The PDK used here is IHP SG13G2 with a modified .lib file: the timing, capacitance and power values were changed, while the .lef, .gds and wire RC files are unchanged. All results below are for the modified .lib, and differ from what the original PDK gives.

==> src/rtl/oam_dma.sv <==
// -----------------------------------------------------------------------------
// oam_dma
// Sprite DMA engine sitting on the CPU bus between the 6502 core and memory.
// A CPU write to DMA_REG_ADDR latches a source page and stalls the core. The
// engine then copies the 256 bytes of CPU page {page,8'h00} into the PPU OAM
// data port, one read cycle followed by one write cycle per byte. Reads are
// kept on even cycles (cycle_odd==0), so the engine inserts one alignment
// cycle when the trigger lands on the wrong parity.
//
// Ports
//   clk        in   1   system clock, all logic on posedge
//   reset      in   1   synchronous, active-high; aborts any transfer
//   cpu_wen    in   1   CPU write strobe
//   cpu_waddr  in   16  CPU write address
//   cpu_wdata  in   8   CPU write data (source page on a trigger write)
//   cpu_halt   out  1   high while a transfer is in progress
//   mem_raddr  out  16  DMA read address toward memory
//   mem_rdata  in   8   memory read data, valid the cycle after mem_raddr
//   dma_wen    out  1   one-cycle write strobe toward the OAM data port
//   dma_waddr  out  16  OAM_DATA_ADDR while dma_wen, otherwise 0
//   dma_wdata  out  8   byte written to OAM while dma_wen, otherwise 0
// -----------------------------------------------------------------------------
module oam_dma #(
  parameter logic [15:0] DMA_REG_ADDR  = 16'h4014,
  parameter logic [15:0] OAM_DATA_ADDR = 16'h2004
) (
  input  logic        clk,
  input  logic        reset,
  input  logic        cpu_wen,
  input  logic [15:0] cpu_waddr,
  input  logic [7:0]  cpu_wdata,
  output logic        cpu_halt,
  output logic [15:0] mem_raddr,
  input  logic [7:0]  mem_rdata,
  output logic        dma_wen,
  output logic [15:0] dma_waddr,
  output logic [7:0]  dma_wdata
);

  typedef enum logic [2:0] {
    S_IDLE  = 3'd0,
    S_HALT  = 3'd1,
    S_ALIGN = 3'd2,
    S_READ  = 3'd3,
    S_WRITE = 3'd4
  } state_t;

  state_t      state_q, state_d;
  logic [7:0]  page_q,  page_d;
  logic [7:0]  idx_q,   idx_d;
  logic        cycle_odd_q;
  logic [15:0] raddr_q, raddr_d;

  logic        trigger;

  assign trigger = cpu_wen && (cpu_waddr == DMA_REG_ADDR);

  // ---------------------------------------------------------------------------
  // State register. cycle_odd free-runs across transfers; only reset clears it.
  // ---------------------------------------------------------------------------
  always_ff @(posedge clk) begin
    if (reset) begin
      state_q     <= S_IDLE;
      page_q      <= 8'h00;
      idx_q       <= 8'h00;
      cycle_odd_q <= 1'b0;
      raddr_q     <= 16'h0000;
    end else begin
      state_q     <= state_d;
      page_q      <= page_d;
      idx_q       <= idx_d;
      cycle_odd_q <= ~cycle_odd_q;
      raddr_q     <= raddr_d;
    end
  end

  // ---------------------------------------------------------------------------
  // Next-state logic. The trigger is only looked at while IDLE is the current
  // state, so a write landing on the final WRITE cycle is dropped, and writes
  // during a transfer never touch page or restart the sequence.
  // ---------------------------------------------------------------------------
  always_comb begin
    state_d = state_q;
    page_d  = page_q;
    idx_d   = idx_q;
    raddr_d = raddr_q;
    case (state_q)
      S_IDLE: begin
        if (trigger) begin
          page_d  = cpu_wdata;
          idx_d   = 8'h00;
          state_d = S_HALT;
        end
      end
      S_HALT: begin
        // HALT with cycle_odd==1 puts READ on an even cycle directly;
        // otherwise one ALIGN cycle restores even-parity reads.
        state_d = cycle_odd_q ? S_READ : S_ALIGN;
      end
      S_ALIGN: begin
        state_d = S_READ;
      end
      S_READ: begin
        raddr_d = {page_q, idx_q};
        state_d = S_WRITE;
      end
      S_WRITE: begin
        // idx wraps at 8 bits, so the source never carries into page+1.
        idx_d   = idx_q + 8'd1;
        state_d = (idx_q == 8'hFF) ? S_IDLE : S_READ;
      end
      default: begin
        state_d = S_IDLE;
      end
    endcase
  end

  // ---------------------------------------------------------------------------
  // Outputs. The read address is presented during READ and held afterwards;
  // memory returns the byte during the following WRITE cycle, where it is
  // forwarded straight to the OAM port.
  // ---------------------------------------------------------------------------
  assign cpu_halt  = (state_q != S_IDLE);
  assign mem_raddr = (state_q == S_READ) ? {page_q, idx_q} : raddr_q;
  assign dma_wen   = (state_q == S_WRITE);
  assign dma_waddr = dma_wen ? OAM_DATA_ADDR : 16'h0000;
  assign dma_wdata = dma_wen ? mem_rdata : 8'h00;

endmodule

==> config.mk <==
export PLATFORM = ihp-sg13g2
export DESIGN_NAME = oam_dma
export DESIGN_NICKNAME = d
export VERILOG_FILES = /design/src/rtl/oam_dma.sv
export SDC_FILE = /design/constraint.sdc
export NUM_CORES = 1
export LEC_CHECK = 0
export ABC_AREA = 1
export BUFFER_PORTS_ARGS = -buffer_cell sg13g2_buf_2
export CORE_MARGIN = 20
export CORE_UTILIZATION = 40
export CTS_CLUSTER_SIZE = 7
export DETAILED_ROUTE_END_ITERATION = 10
export LIB_FILES = /design/modified/sg13g2_stdcell_typ_1p20V_25C.lib
export PLACE_DENSITY = 0.66
export SYNTH_ARGS = -nofsm -noshare
export SYNTH_HDL_FRONTEND = slang
export SYNTH_SLANG_ARGS = --single-unit
==> constraint.sdc <==
create_clock -name clk -period 1.65 [get_ports clk]
set_input_delay 0 -clock clk [delete_from_list [all_inputs] [get_ports clk]]
set_output_delay 0 -clock clk [all_outputs]
set_load 0.03 [all_outputs]
==> ihp-sg13g2_excerpts/config.mk <==
# From ihp-sg13g2/config.mk (excerpt)
# The design's config.mk overrides what is set with ?=.
export DONT_USE_CELLS += \
sg13g2_lgcp_1 \
sg13g2_sighold \
sg13g2_slgcp_1 \
sg13g2_dfrbp_2
export MIN_ROUTING_LAYER    ?= Metal2
export MAX_ROUTING_LAYER    ?= Metal5
==> ihp-sg13g2_excerpts/tech.lef <==
# From ihp-sg13g2/lef/sg13g2_tech.lef (excerpt)
LAYER Metal2
  TYPE ROUTING ;
  DIRECTION VERTICAL ;
  PITCH 0.48 ;
  WIDTH 0.20 ;
END Metal2
LAYER Metal3
  TYPE ROUTING ;
  DIRECTION HORIZONTAL ;
  PITCH 0.42 ;
  WIDTH 0.20 ;
END Metal3
LAYER Metal4
  TYPE ROUTING ;
  DIRECTION VERTICAL ;
  PITCH 0.48 ;
  WIDTH 0.20 ;
END Metal4
LAYER Metal5
  TYPE ROUTING ;
  DIRECTION HORIZONTAL ;
  PITCH 0.42 ;
  WIDTH 0.20 ;
END Metal5
# From ihp-sg13g2/lef/sg13g2_stdcell.lef (excerpt)
SITE CoreSite
  CLASS CORE ;
  SIZE 0.48 BY 3.78 ;
END CoreSite
==> ihp-sg13g2_excerpts/setRC.tcl <==
# From ihp-sg13g2/setRC.tcl (excerpt)
# Resistance in kohm and capacitance in pF, per um of wire. Final timing uses extracted values instead.
set_layer_rc -layer Metal2 -resistance 2.53519E-03 -capacitance 1.69121E-04
set_layer_rc -layer Metal3 -resistance 1.54329E-03 -capacitance 1.82832E-04
set_layer_rc -layer Metal4 -resistance 6.31424E-04 -capacitance 1.66454E-04
set_layer_rc -layer Metal5 -resistance 6.84051E-04 -capacitance 8.57431E-05
set_wire_rc -signal -resistance 2.07259E-03 -capacitance 1.73072E-04
set_wire_rc -clock -resistance 2.48603E-03 -capacitance 1.44812E-04
==> ihp-sg13g2_excerpts/modified/cells.lib <==
/* modified .lib (not the original values) */
/* An excerpt, not the whole library; the values are the modified ones that the flow read. It holds,
   for a selection of cell families, the type with the most instances after synthesis. It also
   covers part of the worst setup path after layout. Delay tables are given for some arcs of that
   path, cut to the rows and columns near its slews and loads. The other tables are samples, cut to
   their first index points. Other cells, attributes and tables are omitted. */
/* /design/modified/sg13g2_stdcell_typ_1p20V_25C.lib (modified) */
library (sg13g2_stdcell_typ_1p20V_25C) {
  delay_model : table_lookup;
  capacitive_load_unit (1,pf);
  leakage_power_unit : "1pW";
  time_unit : "1ns";
  voltage_unit : "1V";
  nom_voltage : 1.2;
  power_lut_template (POWER_7x7ds1) {
    variable_1 : input_transition_time;
    variable_2 : total_output_net_capacitance;
  }
  lu_table_template (TIMING_DELAY_7x7ds1) {
    variable_1 : input_net_transition;
    variable_2 : total_output_net_capacitance;
  }
  power_lut_template (passive_POWER_7x1ds1) {
    variable_1 : input_transition_time;
  }
  cell (sg13g2_a21oi_1) {
    area : 9.072;
    cell_leakage_power : 122.49;
    pin (Y) {
      direction : "output";
      function : "!((A1*A2)+B1)";
      max_capacitance : 0.3;
      timing () {
        related_pin : "A1";
        timing_sense : negative_unate;
        timing_type : combinational;
        cell_rise (TIMING_DELAY_7x7ds1) {
          index_1 ("0.0186, 0.0966");
          index_2 ("0.001, 0.0234");
          values ( \
            "0.0741181, 0.282351", \
            "0.114784, 0.333636" \
          );
        }
      }
    }
    pin (A1) {
      direction : "input";
      capacitance : 0.00265225;
    }
    pin (A2) {
      direction : "input";
      capacitance : 0.00268355;
    }
    pin (B1) {
      direction : "input";
      capacitance : 0.0025329;
    }
  }
  cell (sg13g2_and2_1) {
    area : 9.072;
    cell_leakage_power : 103.208;
    pin (X) {
      direction : "output";
      function : "(A*B)";
      max_capacitance : 0.3;
      timing () {
        related_pin : "A";
        timing_sense : positive_unate;
        timing_type : combinational;
        cell_rise (TIMING_DELAY_7x7ds1) {
          index_1 ("0.0186, 0.0966, 0.174");
          index_2 ("0.001, 0.0234");
          values ( \
            "0.0769051, 0.156695", \
            "0.114245, 0.195164", \
            "0.138749, 0.220626" \
          );
        }
      }
    }
    pin (A) {
      direction : "input";
      capacitance : 0.00254256;
    }
    pin (B) {
      direction : "input";
      capacitance : 0.00253612;
    }
  }
  cell (sg13g2_buf_1) {
    area : 7.2576;
    cell_leakage_power : 130.174;
    pin (X) {
      direction : "output";
      function : "A";
      max_capacitance : 0.3;
      timing () {
        related_pin : "A";
        timing_sense : positive_unate;
        timing_type : combinational;
        cell_rise (TIMING_DELAY_7x7ds1) {
          index_1 ("0.0186, 0.0966");
          index_2 ("0.001, 0.0234");
          values ( \
            "0.0601381, 0.139531", \
            "0.100399, 0.180566" \
          );
        }
      }
      internal_power () {
        related_pin : "A";
        rise_power (POWER_7x7ds1) {
          index_1 ("0.0186, 0.0966, 0.174");
          index_2 ("0.001, 0.0234");
          values ( \
            "0.00394295, 0.00422585", \
            "0.0037557, 0.00398759", \
            "0.00378192, 0.00395202" \
          );
        }
      }
    }
    pin (A) {
      direction : "input";
      capacitance : 0.00226339;
    }
  }
  cell (sg13g2_dfrbpq_1) {
    area : 48.9888;
    cell_leakage_power : 377.782;
    pin (Q) {
      direction : "output";
      function : "IQ";
      max_capacitance : 0.3;
      timing () {
        related_pin : "CLK";
        timing_sense : non_unate;
        timing_type : rising_edge;
        cell_rise (TIMING_DELAY_7x7ds1) {
          index_1 ("0.0186, 0.0966");
          index_2 ("0.001, 0.0234, 0.039");
          values ( \
            "0.193827, 0.274729, 0.328441", \
            "0.240415, 0.32203, 0.375886" \
          );
        }
      }
    }
    pin (CLK) {
      direction : "input";
      capacitance : 0.00202187;
      internal_power () {
        rise_power (passive_POWER_7x1ds1) {
          index_1 ("0.0186, 0.0966");
          values ( \
            "0.00850604, 0.00820859" \
          );
        }
      }
    }
    pin (D) {
      direction : "input";
      capacitance : 0.00103632;
    }
    pin (RESET_B) {
      direction : "input";
      capacitance : 0.00371326;
    }
    ff (IQ,IQN) {
      clear : "RESET_B'";
      clocked_on : "CLK";
      next_state : "D";
    }
  }
  cell (sg13g2_inv_1) {
    area : 5.4432;
    cell_leakage_power : 42.2121;
    pin (Y) {
      direction : "output";
      function : "!(A)";
      max_capacitance : 0.3;
    }
    pin (A) {
      direction : "input";
      capacitance : 0.00278143;
    }
  }
  cell (sg13g2_inv_2) {
    area : 7.2576;
    pin (Y) {
      direction : "output";
      function : "!(A)";
      max_capacitance : 0.6;
      timing () {
        related_pin : "A";
        timing_sense : negative_unate;
        timing_type : combinational;
        cell_fall (TIMING_DELAY_7x7ds1) {
          index_1 ("0.0966, 0.174");
          index_2 ("0.001, 0.0468, 0.078");
          values ( \
            "0.060566, 0.207531, 0.274421", \
            "0.0760431, 0.267606, 0.346233" \
          );
        }
      }
    }
    pin (A) {
      direction : "input";
      capacitance : 0.00550463;
    }
  }
  cell (sg13g2_nand2_2) {
    area : 10.8864;
    cell_leakage_power : 173.443;
    pin (Y) {
      direction : "output";
      function : "!(A*B)";
      max_capacitance : 0.6;
      timing () {
        related_pin : "A";
        timing_sense : negative_unate;
        timing_type : combinational;
        cell_rise (TIMING_DELAY_7x7ds1) {
          index_1 ("0.0186, 0.0966");
          index_2 ("0.001, 0.0468");
          values ( \
            "0.0353695, 0.149979", \
            "0.0674214, 0.223779" \
          );
        }
      }
    }
    pin (A) {
      direction : "input";
      capacitance : 0.00536796;
    }
    pin (B) {
      direction : "input";
      capacitance : 0.0054846;
    }
  }
  cell (sg13g2_nor2_1) {
    area : 7.2576;
    cell_leakage_power : 94.5328;
    pin (Y) {
      direction : "output";
      function : "!(A+B)";
      max_capacitance : 0.3;
      timing () {
        related_pin : "A";
        timing_sense : negative_unate;
        timing_type : combinational;
        cell_rise (TIMING_DELAY_7x7ds1) {
          index_1 ("0.0186, 0.0966");
          index_2 ("0.001, 0.0234");
          values ( \
            "0.0465622, 0.191938", \
            "0.0728278, 0.226484" \
          );
        }
      }
      timing () {
        related_pin : "B";
        timing_sense : negative_unate;
        timing_type : combinational;
        cell_fall (TIMING_DELAY_7x7ds1) {
          index_1 ("0.0186, 0.0966");
          index_2 ("0.001, 0.0234, 0.039");
          values ( \
            "0.024352, 0.0818521, 0.120114", \
            "0.0479481, 0.132957, 0.174482" \
          );
        }
      }
      internal_power () {
        related_pin : "B";
        rise_power (POWER_7x7ds1) {
          index_1 ("0.0186, 0.0966, 0.174");
          index_2 ("0.001, 0.0234");
          values ( \
            "0.00126675, 0.00150368", \
            "0.00121944, 0.00136004", \
            "0.00130683, 0.0013475" \
          );
        }
      }
    }
    pin (A) {
      direction : "input";
      capacitance : 0.00218929;
    }
    pin (B) {
      direction : "input";
      capacitance : 0.00210172;
    }
  }
  cell (sg13g2_o21ai_1) {
    area : 9.072;
    cell_leakage_power : 124.107;
    pin (Y) {
      direction : "output";
      function : "!((A1+A2)*B1)";
      max_capacitance : 0.3;
      timing () {
        related_pin : "A1";
        timing_sense : negative_unate;
        timing_type : combinational;
        cell_rise (TIMING_DELAY_7x7ds1) {
          index_1 ("0.0186, 0.0966");
          index_2 ("0.001, 0.0234");
          values ( \
            "0.0735256, 0.24599", \
            "0.104883, 0.281635" \
          );
        }
      }
    }
    pin (A1) {
      direction : "input";
      capacitance : 0.00293325;
    }
    pin (A2) {
      direction : "input";
      capacitance : 0.00290632;
    }
    pin (B1) {
      direction : "input";
      capacitance : 0.00279238;
    }
  }
  cell (sg13g2_or2_1) {
    area : 9.072;
    cell_leakage_power : 108.001;
    pin (X) {
      direction : "output";
      function : "(A+B)";
      max_capacitance : 0.3;
      timing () {
        related_pin : "A";
        timing_sense : positive_unate;
        timing_type : combinational;
        cell_rise (TIMING_DELAY_7x7ds1) {
          index_1 ("0.0186, 0.0966, 0.174");
          index_2 ("0.001, 0.0234");
          values ( \
            "0.0546757, 0.118671", \
            "0.0907245, 0.155227", \
            "0.113972, 0.179318" \
          );
        }
      }
    }
    pin (A) {
      direction : "input";
      capacitance : 0.00234531;
    }
    pin (B) {
      direction : "input";
      capacitance : 0.00218226;
    }
  }
  cell (sg13g2_tiehi) {
    area : 7.2576;
    cell_leakage_power : 46.4529;
    pin (L_HI) {
      direction : "output";
      function : "1";
    }
  }
}
Results with the modified .lib:
Word-level counts from Yosys, hierarchy flattened --
Cells that the tools add are included. W data, S select, Z words.
Word-level totals: bits in registers 36, logic and storage cells 29
Operators by class: mux-type cells 9, add/sub/neg operators 1, equal/unequal tests 7, bitwise logic cells 1, reduce and logical (&&, ||, !) cells 6
Operators with widths (number):
- $eq A16 B15 Y1 const B | 1
- $mux W16 | 1
- $mux W8 | 2
- $pmux W8 S2 | 1
- $pmux W3 S5 | 1
- $mux W14 | 1
- $add A8 B1 Y8 const B | 1
- $eq A8 B8 Y1 const B | 1
- $eq A3 B2 Y1 const B | 2
- $reduce_and A2 Y1 | 2
- $eq A3 B1 Y1 const B | 1
- $eq A3 B3 Y1 const B | 1
- $logic_not A3 Y1 | 1
- $mux W3 | 1
- $reduce_bool A3 Y1 | 1
- $mux W2 | 1
- $ne A2 B2 Y1 const B | 1
- $reduce_bool A2 Y1 | 1
- $logic_and A1 B1 Y1 | 1
- $mux W1 | 1
- $not A1 Y1 | 1

Depth between registers and ports, before layout --
depth in word-level cells 4, mapped depth 10, mapped depth without buffers 10

Least setup slack after synthesis --
OpenSTA, ideal clock, no wires.
path type reg-to-reg, from reg state_q[0], to reg idx_q[5], period minus slack after synthesis 1.225 ns, arrival time 1.078 ns, library setup time 0.147 ns, setup slack 0.425 ns, required time 1.503 ns, stages on the path, launching flop included 8, cell sequence dfrbpq_1 -> nor2_2 -> nand2_2 -> inv_1 -> o21ai_1 -> or2_1 -> nor2b_1 -> nor2b_2
Between the ends: longest elaborated chain between the ends 3
RTL lines:
- start: declaration | line 48 | state_t state_q, state_d;
- start signal: assignment | line 69 | state_q <= state_d;
- $eq A3 B3 Y1 *
- net dma_wen | line 35 | output logic dma_wen,
- $reduce_bool A2 Y1 (no line)
- $reduce_and A2 Y1 (no line)
- end signal: assignment | line 71 | idx_q <= idx_d;
- end: declaration | line 50 | logic [7:0] idx_q, idx_d;
The timed path passes the listed nets; every way through them passes the cells marked *. A chain may end at the register's enable or synchronous reset.

Worst setup path after layout --
from reg state_q[0], to out mem_raddr[9]
Between the ends: longest elaborated chain between the ends 2
RTL lines:
- $eq A3 B2 Y1 | line 124 | assign mem_raddr = (state_q == S_READ) ? {page_q, idx_q} : raddr_q;
- $mux W16
- end: declaration | line 33 | output logic [15:0] mem_raddr,
No other way between the ends.

Cells and area after synthesis, for the excerpt's cell types --
Cells by type:
- nor2_1 | number 66, area 479.0 µm²
- dfrbpq_1 | number 36, area 1763.6 µm²
- buf_1 | number 22, area 159.7 µm²
- inv_1 | number 8, area 43.5 µm²
- o21ai_1 | number 6, area 54.4 µm²
- nand2_2 | number 5, area 54.4 µm²
- or2_1 | number 4, area 36.3 µm²
- a21oi_1 | number 3, area 27.2 µm²
- inv_2 | number 3, area 21.8 µm²
- and2_1 | number 2, area 18.1 µm²
- tiehi | number 1, area 7.3 µm²
- types not in the excerpt (13) | number 95, area 1005.2 µm²
- total | number 251, area 3670.5 µm²

Worst setup path after layout, arc by arc --
Loads are pin plus wire capacitance. Wire resistance can move a delay away from a plain table lookup.
Launch: path type reg-to-output, launch clock arrival 0.2681 ns
Arcs:
- dfrbpq_1 | pins CLK -> Q, edge in and out rise -> rise, wire delay to the input 0.0000 ns, slew at the input 0.0439 ns, output load 0.0198 pF, arc delay 0.2768 ns
- inv_2 | pins A -> Y, edge in and out rise -> fall, wire delay to the input 0.0001 ns, slew at the input 0.1086 ns, output load 0.0080 pF, arc delay 0.0863 ns
- nor3_2 | pins B -> Y, edge in and out fall -> rise, wire delay to the input 0.0000 ns, slew at the input 0.0573 ns, output load 0.0199 pF, arc delay 0.1798 ns
- buf_2 | pins A -> X, edge in and out rise -> rise, wire delay to the input 0.0003 ns, slew at the input 0.1742 ns, output load 0.0237 pF, arc delay 0.1859 ns
- buf_1 | pins A -> X, edge in and out rise -> rise, wire delay to the input 0.0003 ns, slew at the input 0.0751 ns, output load 0.0170 pF, arc delay 0.1462 ns
- nor2_1 | pins B -> Y, edge in and out rise -> fall, wire delay to the input 0.0001 ns, slew at the input 0.0937 ns, output load 0.0078 pF, arc delay 0.0726 ns
- nor2_1 | pins A -> Y, edge in and out fall -> rise, wire delay to the input 0.0001 ns, slew at the input 0.0488 ns, output load 0.0039 pF, arc delay 0.0761 ns
- buf_2 | pins A -> X, edge in and out rise -> rise, wire delay to the input 0.0000 ns, slew at the input 0.0634 ns, output load 0.0325 pF, arc delay 0.1524 ns
At the end point: arrival time 1.4456 ns, required time 1.6500 ns, setup slack 0.2044 ns

Results with the modified .lib:
==> results.json <==
{
  "hold_path_class": "in -> reg",
  "slew_headroom_pct": 84.80,
  "start_util_pct": 42.36,
  "drt_pass1_iterations": 4,
  "antenna_found_initial": 0,
  "wirelength_um": 7512,
  "ys_seq_elements": 36,
  "worstMarginPinSlew_ns": 0.3810,
  "htree_levels": 3,
  "num_vias": 1795,
  "fillCellCount": 502,
  "dp_worst_setup_slack_ns": 0.2954,
  "endpoint_kind": "primary output",
  "power_density_mw_per_mm2": 290.8,
  "dieHeight_um": 135.8,
  "cts_tree": "done",
  "start_kind": "flip-flop",
  "grt_use_total_pct": 5.833,
  "grt_pass1_vias": 1911,
  "fin_crit_ns": 1.446,
  "fin_nets": 404,
  "antenna_cells": 0,
  "cp_max_fo": 6,
  "hold_viol": 0,
  "critPathKind": "reg -> out",
  "min_to": "page_q[6]",
  "syn_area_mm2": 0.003671,
  "grt_first_pass_wirelength_um": 11740,
  "wl_per_cell_um": 20.25,
  "cts_made_buffers": 9,
  "grt-ovfl-total": 0,
  "cap_viol_max_count": 0,
  "r2r-end": "idx_q[6]",
  "post-route-worst-setup-slack_ns": 0.2044,
  "hold_depth": 3,
  "synthCells": 251,
  "required_ns": 1.65,
  "fin_crit_sh_pct": 87.61,
  "final_antenna_net_count": 0,
  "fp-row-count": 24,
  "drv_slew": 0,
  "power.leakage_nw": 222.3,
  "status": "finished, final reports clean",
  "finalSetupViolCount": 0,
  "vdd_drop_max_uv": 1428,
  "drv_fanout": 0,
  "reg2reg_from": "state_q[2]",
  "yosys_warnings": 1,
  "clk_latency_ns": 0.27,
  "globalplace.congestion": 0.5570,
  "hp-start": "cpu_wdata[6]",
  "die_w_um": 135.8,
  "ys_seq_area_share_pct": 48.05,
  "cts_buffer_depth": 2,
  "vias_per_cell": 4.838,
  "cts_num_sinks": 36,
  "setup_tns_ns": 0,
  "dp_hpwl_um": 5959,
  "fmax_mhz": 691.7,
  "syn_area_per_cell_um2": 14.62,
  "synth_ff_type": "dfrbpq_1",
  "syn2layout_area_growth_pct": 30.40,
  "cts-root-buf": "buf_4",
  "synth_cell_types": 24,
  "rsz0062_at_grt": "false",
  "arrival_ns": 1.45,
  "drtIter0Drc": 73,
  "boundaryPins": 77,
  "finalClockSkew_ns": 0.004197,
  "dieArea_mm2": 0.01844,
  "tapCellCount": 0,
  "reg2reg_slack_ns": 0.31,
  "grt_max_degree": 9,
  "drive_above_1_share_pct": 28.57,
  "clk_pin_slew_ns": 0.05,
  "core_area_mm2": 0.008666,
  "reg2reg_depth": 8,
  "route.detailed.drc": 0,
  "final_core_util_pct": 55.23,
  "port_buffers": 62
}
## synth_stat cells (2+ instances only)
cell,number,area (um^2)
nor3_1,24,217.7
nand2_1,4,29.03
o21ai_1,6,54.43
or2_1,4,36.29
and2_1,2,18.14
nor2_1,66,479.0
nor2b_1,28,254.0
buf_1,22,159.7
nor4_1,8,87.09
nor2b_2,7,88.91
nand3_1,2,18.14
nand2_2,5,54.43
nor2_2,4,43.55
a21oi_1,3,27.22
nor3_2,13,212.3
inv_1,8,43.55
inv_2,3,21.77
dfrbpq_1,36,1764
## layout by cell type, fill, tap and decap left out
cell	instances
a21oi_1	3
and2_1	2
buf_1	15
buf_2	64
buf_4	9
dfrbpq_1	36
dlygate4sd3_1	8
inv_1	8
inv_2	3
inv_4	1
nand2_1	4
nand2_2	5
nand3_1	2
nor2_1	66
nor2_2	4
nor2b_1	28
nor2b_2	7
nor3_1	24
nor3_2	13
nor4_1	8
o21ai_1	6
or2_1	4
or3_1	1
tiehi	36
tielo	14
## final cells by class
| class | count | area, um^2 | share of cell area (%) |
|---|---|---|---|
| sequential | 36 | 1764 | 36.85 |
| multi-input combinational | 177 | 1633 | 34.12 |
| timing repair buffer | 83 | 791.1 | 16.53 |
| clock buffer | 13 | 159.7 | 3.336 |
| inverter | 12 | 76.20 | 1.592 |
| tie | 50 | 362.9 | 7.581 |
## per-layer routing
| metal | GRT usage, % | vias to the layer above | wire, um |
|---|---|---|---|
| Metal2 | 14.56 | 757 | 4196 |
| Metal3 | 9.387 | 24 | 3198 |
| Metal5 | 0 | - | 0 |
| Metal1 | - | 1014 | - |
| Metal4 | 0 | 0 | 118 |
## timing repair
action / in CTS / in global routing
endpoints found under the hold margin: 11 / 0
setup buffers: 0 / 0
resized for setup: 0 / 1
endpoints found under the setup margin: 0 / 4
hold buffers: 8 / 0
## worst max-delay path by stage
stage,start,to,slack [ns],cells past startpoint
after floorplan,state_q[0],idx_q[5],0.42,7
after global placement,state_q[2],idx_q[1],0.27,8
after detailed placement,state_q[2],idx_q[6],0.30,8
after CTS,state_q[0],mem_raddr[8],0.11,7
after global routing,state_q[0],mem_raddr[8],0.01,7
final,state_q[0],mem_raddr[9],0.20,7
## state kept, by name, indices dropped and copies added (netlist names)
name / count
cycle_odd_q: 1
idx_q: 8
page_q: 8
raddr_q: 16
state_q: 3
## critical path, stage by stage (launching register included)
cell	delay, ns
dfrbpq_1	0.28
inv_2	0.09
nor3_2	0.18
buf_2	0.19
buf_1	0.15
nor2_1	0.07
nor2_1	0.08
buf_2	0.15
## through the flow
step / power (W) / instances / instance area, um^2 / hold slack, ns
CTS: 0.001407 / 371 / 4785 / 0.005837
floorplan: 0.001022 / 299 / 4019 / 0.1326
global placement: 0.001063 / 350 / 4494 / 0.2213
global route: 0.001464 / 371 / 4786 / 0.01404
detailed placement: 0.001064 / 350 / 4494 / 0.2236
finish: 0.001392 / 371 / 4786 / 0.01697
## logic make-up (layout without fill, tap and decap cells)
group	count (synthesis)	after routing	synth area share [%]
simple gates	168	168	42.26
other cells	2	50	0.3955
flops	36	36	48.05
compound gates	9	9	2.224
buf+inv	36	108	7.069
## power by group
part	internal (W)	switching, W
Clock	0.000156	0.000174
Combinational	0.0000463	0.0000941
Sequential	0.000917	0.00000451
Total	0.00112	0.000273
No activity file was read; power rests on OpenSTA's default activity.
